File: config.mk
export PLATFORM = asap7
export DESIGN_NAME = add_sub_arbiter
export DESIGN_NICKNAME = d
export VERILOG_FILES = /design/src/rtl/add_sub_arbiter.sv
export SDC_FILE = /design/constraint.sdc
export NUM_CORES = 1
export LEC_CHECK = 0
export CAP_MARGIN = 10
export CORE_MARGIN = 1.5
export CORE_UTILIZATION = 52
export CORNER = BC
export DETAILED_ROUTE_END_ITERATION = 8
export DONT_BUFFER_PORTS = 1
export PLACE_DENSITY_LB_ADDON = 0.2
export RECOVER_POWER = 100
export SLEW_MARGIN = 10
export SYNTH_ARGS = -nofsm -noshare
export SYNTH_HDL_FRONTEND = slang
export SYNTH_HIERARCHICAL = 1
export SYNTH_MINIMUM_KEEP_SIZE = 0
export SYNTH_SLANG_ARGS = --single-unit
File: constraint.sdc
# times in ps, capacitances in fF
create_clock -name clk -period 255 [get_ports clk]
set_input_delay 12.75 -clock clk [delete_from_list [all_inputs] [get_ports clk]]
set_output_delay 12.75 -clock clk [all_outputs]
set_load 10 [all_outputs]
File: src/rtl/add_sub_arbiter.sv
// Two-requester round-robin arbiter sharing a single add/sub datapath.
// Define ADD_SUB_ARB_FIXED_PRIO_EN to make requester 0 always win contention.

module full_adder (
    input  logic a,
    input  logic b,
    input  logic cin,
    output logic sum,
    output logic cout
);
    assign sum  = a ^ b ^ cin;
    assign cout = (a & b) | (cin & (a ^ b));
endmodule

module add_sub #(
    parameter int DATAW = 4
) (
    input  logic [DATAW-1:0] dataa,
    input  logic [DATAW-1:0] datab,
    input  logic             op,
    output logic [DATAW:0]   result
);
    logic [DATAW-1:0] datab_mod;
    logic [DATAW:0]   carry;

    // Subtraction inverts B and injects a carry of one; the extra result bit
    // is the sign-extended sum of the operand MSBs and the final carry.
    assign datab_mod     = datab ^ {DATAW{op}};
    assign carry[0]      = op;
    assign result[DATAW] = dataa[DATAW-1] ^ datab_mod[DATAW-1] ^ carry[DATAW];

    for (genvar i = 0; i < DATAW; i++) begin : g_bit
        full_adder u_fa (
            .a    (dataa[i]),
            .b    (datab_mod[i]),
            .cin  (carry[i]),
            .sum  (result[i]),
            .cout (carry[i+1])
        );
    end
endmodule

module add_sub_arbiter #(
    parameter int DATAW = 4
) (
    input  logic             clk,
    input  logic             rst_n,
    input  logic             i_req0_valid,
    output logic             o_req0_ready,
    input  logic [DATAW-1:0] i_req0_dataa,
    input  logic [DATAW-1:0] i_req0_datab,
    input  logic             i_req0_op,
    input  logic             i_req1_valid,
    output logic             o_req1_ready,
    input  logic [DATAW-1:0] i_req1_dataa,
    input  logic [DATAW-1:0] i_req1_datab,
    input  logic             i_req1_op,
    output logic             o_rsp_valid,
    input  logic             i_rsp_ready,
    output logic             o_rsp_id,
    output logic [DATAW:0]   o_rsp_result
);
    typedef enum logic [1:0] {IDLE, EXEC, RESP} state_t;

    state_t           state;
    logic [DATAW-1:0] dataa_q;
    logic [DATAW-1:0] datab_q;
    logic             op_q;
    logic             id_q;
    logic [DATAW:0]   sum;
    logic             grant_any;
    logic             grant_id;
`ifndef ADD_SUB_ARB_FIXED_PRIO_EN
    logic             last_grant;
`endif

    // Grant selection; ready is additionally held low while reset is asserted.
    always_comb begin
        grant_any = i_req0_valid | i_req1_valid;
`ifdef ADD_SUB_ARB_FIXED_PRIO_EN
        grant_id  = ~i_req0_valid;
`else
        grant_id  = (i_req0_valid & i_req1_valid) ? ~last_grant : ~i_req0_valid;
`endif
        o_req0_ready = rst_n && (state == IDLE) && i_req0_valid && !grant_id;
        o_req1_ready = rst_n && (state == IDLE) && i_req1_valid && grant_id;
    end

    add_sub #(.DATAW(DATAW)) u_add_sub (
        .dataa  (dataa_q),
        .datab  (datab_q),
        .op     (op_q),
        .result (sum)
    );

    always_ff @(posedge clk or negedge rst_n) begin
        if (!rst_n) begin
            state        <= IDLE;
            dataa_q      <= '0;
            datab_q      <= '0;
            op_q         <= 1'b0;
            id_q         <= 1'b0;
            o_rsp_valid  <= 1'b0;
            o_rsp_id     <= 1'b0;
            o_rsp_result <= '0;
`ifndef ADD_SUB_ARB_FIXED_PRIO_EN
            last_grant   <= 1'b1;
`endif
        end else begin
            case (state)
                IDLE: begin
                    if (grant_any) begin
                        dataa_q    <= grant_id ? i_req1_dataa : i_req0_dataa;
                        datab_q    <= grant_id ? i_req1_datab : i_req0_datab;
                        op_q       <= grant_id ? i_req1_op    : i_req0_op;
                        id_q       <= grant_id;
`ifndef ADD_SUB_ARB_FIXED_PRIO_EN
                        last_grant <= grant_id;
`endif
                        state      <= EXEC;
                    end
                end
                EXEC: begin
                    o_rsp_result <= sum;
                    o_rsp_id     <= id_q;
                    o_rsp_valid  <= 1'b1;
                    state        <= RESP;
                end
                RESP: begin
                    if (i_rsp_ready) begin
                        o_rsp_valid <= 1'b0;
                        state       <= IDLE;
                    end
                end
                default: state <= IDLE;
            endcase
        end
    end
endmodule
==> impl_metrics.json <==
{
  "clock-skew-final_ps": 2.72,
  "start_kind": "flip-flop",
  "grt_pass1_wl_um": 566,
  "ctsResizeCount": 0,
  "violations": "setup timing",
  "layout_commonest_cell": "BUFx2",
  "cts-root-buf": "BUFx2",
  "fin_util": 0.696,
  "end_kind": "flip-flop",
  "wl_per_cell_um": 1.39,
  "grt_max_degree": 20,
  "dieArea_um2": 79.6,
  "cts_num_sinks": 20,
  "rows": 21,
  "slew_viol_final": 0,
  "pin_count": 32,
  "timing.final.ws_setup_ps": -19.7,
  "yosysSeqAreaShare": 0.415,
  "slew_headroom": 0.778,
  "cts_buffers": 3,
  "syn_area_per_cell_um2": 0.135,
  "syn-cell-area_um2": 18.3,
  "clk_latency_ps": 34,
  "ys_ff_latch": 20,
  "postPlaceCellArea_um2": 20.2,
  "gp_congestion": 0.469,
  "vias": 1269,
  "stdcell_area_um2": 23.2,
  "final_nets": 224,
  "syn2layout_area_growth_pct": 27.2,
  "port_buffers": 0,
  "fmax_mhz": 3640,
  "rsz0062_at_grt": "true",
  "p_total_uw": 1020,
  "grt_usage": 0.0552,
  "die_y_um": 8.92,
  "grt-ovfl-total": 0,
  "dpl.hpwl_um": 235,
  "worst_pin_slew_ps": 71.2,
  "dr.pass1.iters": 2,
  "yosysTopAreaCellShare": 0.415,
  "start_util": 0.547,
  "seqCellArea_um2": 7.58,
  "period_share": 1.08,
  "htree_levels": 1,
  "fp.dieW_um": 8.92,
  "min_path_type": "primary input to async pin",
  "worst_ep_arrival_time_ps": 296,
  "cap_violations": 0,
  "clk_pin_slew_ps": 24,
  "cp_max_fo": 2,
  "cts_tree": "done",
  "clockBufferDepth": 2,
  "synth.distinct_cells": 24,
  "crit_type": "flip-flop to flip-flop",
  "powerDensity_nw_per_um2": 43800,
  "fillCellCount": 184,
  "critical_path_required_ps": 276,
  "synthTopCellsByArea": "DFFASRHQNx1 42%, AOI22x1 7.2%, AO21x1 6.7%, INVx1 6.2%, NAND2x1 6.2%",
  "yosys_warnings": 37,
  "grt_pass1_vias": 1250,
  "power_leakage_uw": 0.0113,
  "vias_per_cell": 5.35,
  "multi_input_area_um2": 8.25,
  "hold_viol": 0,
  "status": "finished with violations",
  "yosysTopAreaCell": "DFFASRHQNx1",
  "syn_inst": 135,
  "drc_errors": 0,
  "core_area_um2": 33.4,
  "period_needed_ps": 275,
  "final_cell_mix": "41 x BUFx2, 26 x INVx1, 20 x DFFASRHQNx1, 20 x TIEHIx1, 14 x AO21x1",
  "diodes": 0,
  "initialDrtViolationCount": 14,
  "setup_violations": 2,
  "finalWirelength_um": 329,
  "r2r_cells": 14,
  "drive_gt1_frac": 0.374,
  "postRouteAntennaNets": 0,
  "ir_drop_mv": 28.1,
  "setup_tns_ps": -24.9
}
[flip-flops by register name, indices dropped and copies added, names as in the netlist]
register,count
o_rsp_result,5
dataa_q,4
datab_q,4
state,2
id_q,1
last_grant,1
o_rsp_id,1
o_rsp_valid,1
op_q,1
[worst paths after layout]
path,start,endpoint,slack (ps)
hold reg to reg,o_rsp_id$_DFFE_PN0P_,o_rsp_id$_DFFE_PN0P_,40
hold / removal,rst_n,last_grant$_DFFE_PN1P_,1
setup reg to reg,datab_q[0]$_DFFE_PN0P_,o_rsp_result[4]$_DFFE_PN0P_,-20
setup / recovery,datab_q[0]$_DFFE_PN0P_,o_rsp_result[4]$_DFFE_PN0P_,-20
min in group clk,i_req0_valid,datab_q[0]$_DFFE_PN0P_,3
max in group asynchronous,rst_n,datab_q[2]$_DFFE_PN0P_,205
[critical path, cell delays in order, from the launching register on]
cell         delay [ps]
DFFASRHQNx1          46
INVx1                10
XOR2x2               21
FAx1                 22
INVx3                 8
FAx1                 22
INVx3                 8
FAx1                 22
INVx3                 8
FAx1                 22
INVx3                 6
XNOR2x2              22
XNOR2x1              15
AND3x1               18
AO21x1               12
[metrics by stage]
stage	hold WS (ps)	cells	worst slack (ps)
2_1_floorplan	-13.0	154	-28.8
3_3_place_gp	-5.30	195	-17.5
3_5_place_dp	-7.34	195	-21.0
4_1_cts	0.758	237	-21.8
5_1_grt	0.799	237	-30.4
6_report	1.30	237	-19.7
[cell usage after synthesis, drive strengths merged]
cell type / number
FA: 4
OA22: 1
AND2: 2
AOI21: 4
OA21: 9
AO21: 14
BUF: 6
AND3: 7
XNOR2: 2
NAND2: 13
TIEHI: 1
DFFASRHQN: 20
XOR2: 4
OR3: 1
OAI21: 1
AND4: 2
INV: 35
AOI22: 9
[logic make-up (layout without fill, tap and decap cells)]
| family | Yosys count | count (layout) | share of synthesized area |
|---|---|---|---|
| xor+xnor | 6 | 6 | 0.0535 |
| fa+ha+maj | 4 | 4 | 0.0447 |
| simple gates | 25 | 25 | 0.125 |
| flops | 20 | 20 | 0.415 |
| other cells | 1 | 20 | 0.00240 |
| compound gates | 38 | 38 | 0.229 |
| buf+inv | 41 | 82 | 0.130 |
[final cells by class]
class / instances / area share
repair buffers: 44 / 0.142
tie cells: 20 / 0.0377
well taps: 42 / 0.0527
flip-flops and latches: 20 / 0.326
clock buffers: 3 / 0.00942
inverters: 35 / 0.0766
multi-input cells: 73 / 0.355
[what timing repair did]
| item | CTS | global route |
|---|---|---|
| hold endpoints to repair | 34 | 0 |
| pin swaps | 1 | 1 |
| endpoints found under the setup margin | 2 | 2 |
| hold buffers | 38 | 0 |
| setup buffers | 1 | 0 |
[report_power, final]
part           total (µW)  leakage (µW)  internal (µW)  switching (µW)
registers             258       0.00239            211            47.3
clock network        50.3      0.000130           16.1            34.2
logic                 709       0.00877            327             382
total                1020        0.0113            554             464
[layer usage]
layer,vias up,track usage,routed length (µm)
M1,513,-,-
M2,674,0.109,112
M3,67,0.115,162
M4,15,0.0224,39
M5,0,0.0230,14
M6,0,0,0
M7,-,0,0
(Power assumes the default switching activity.)
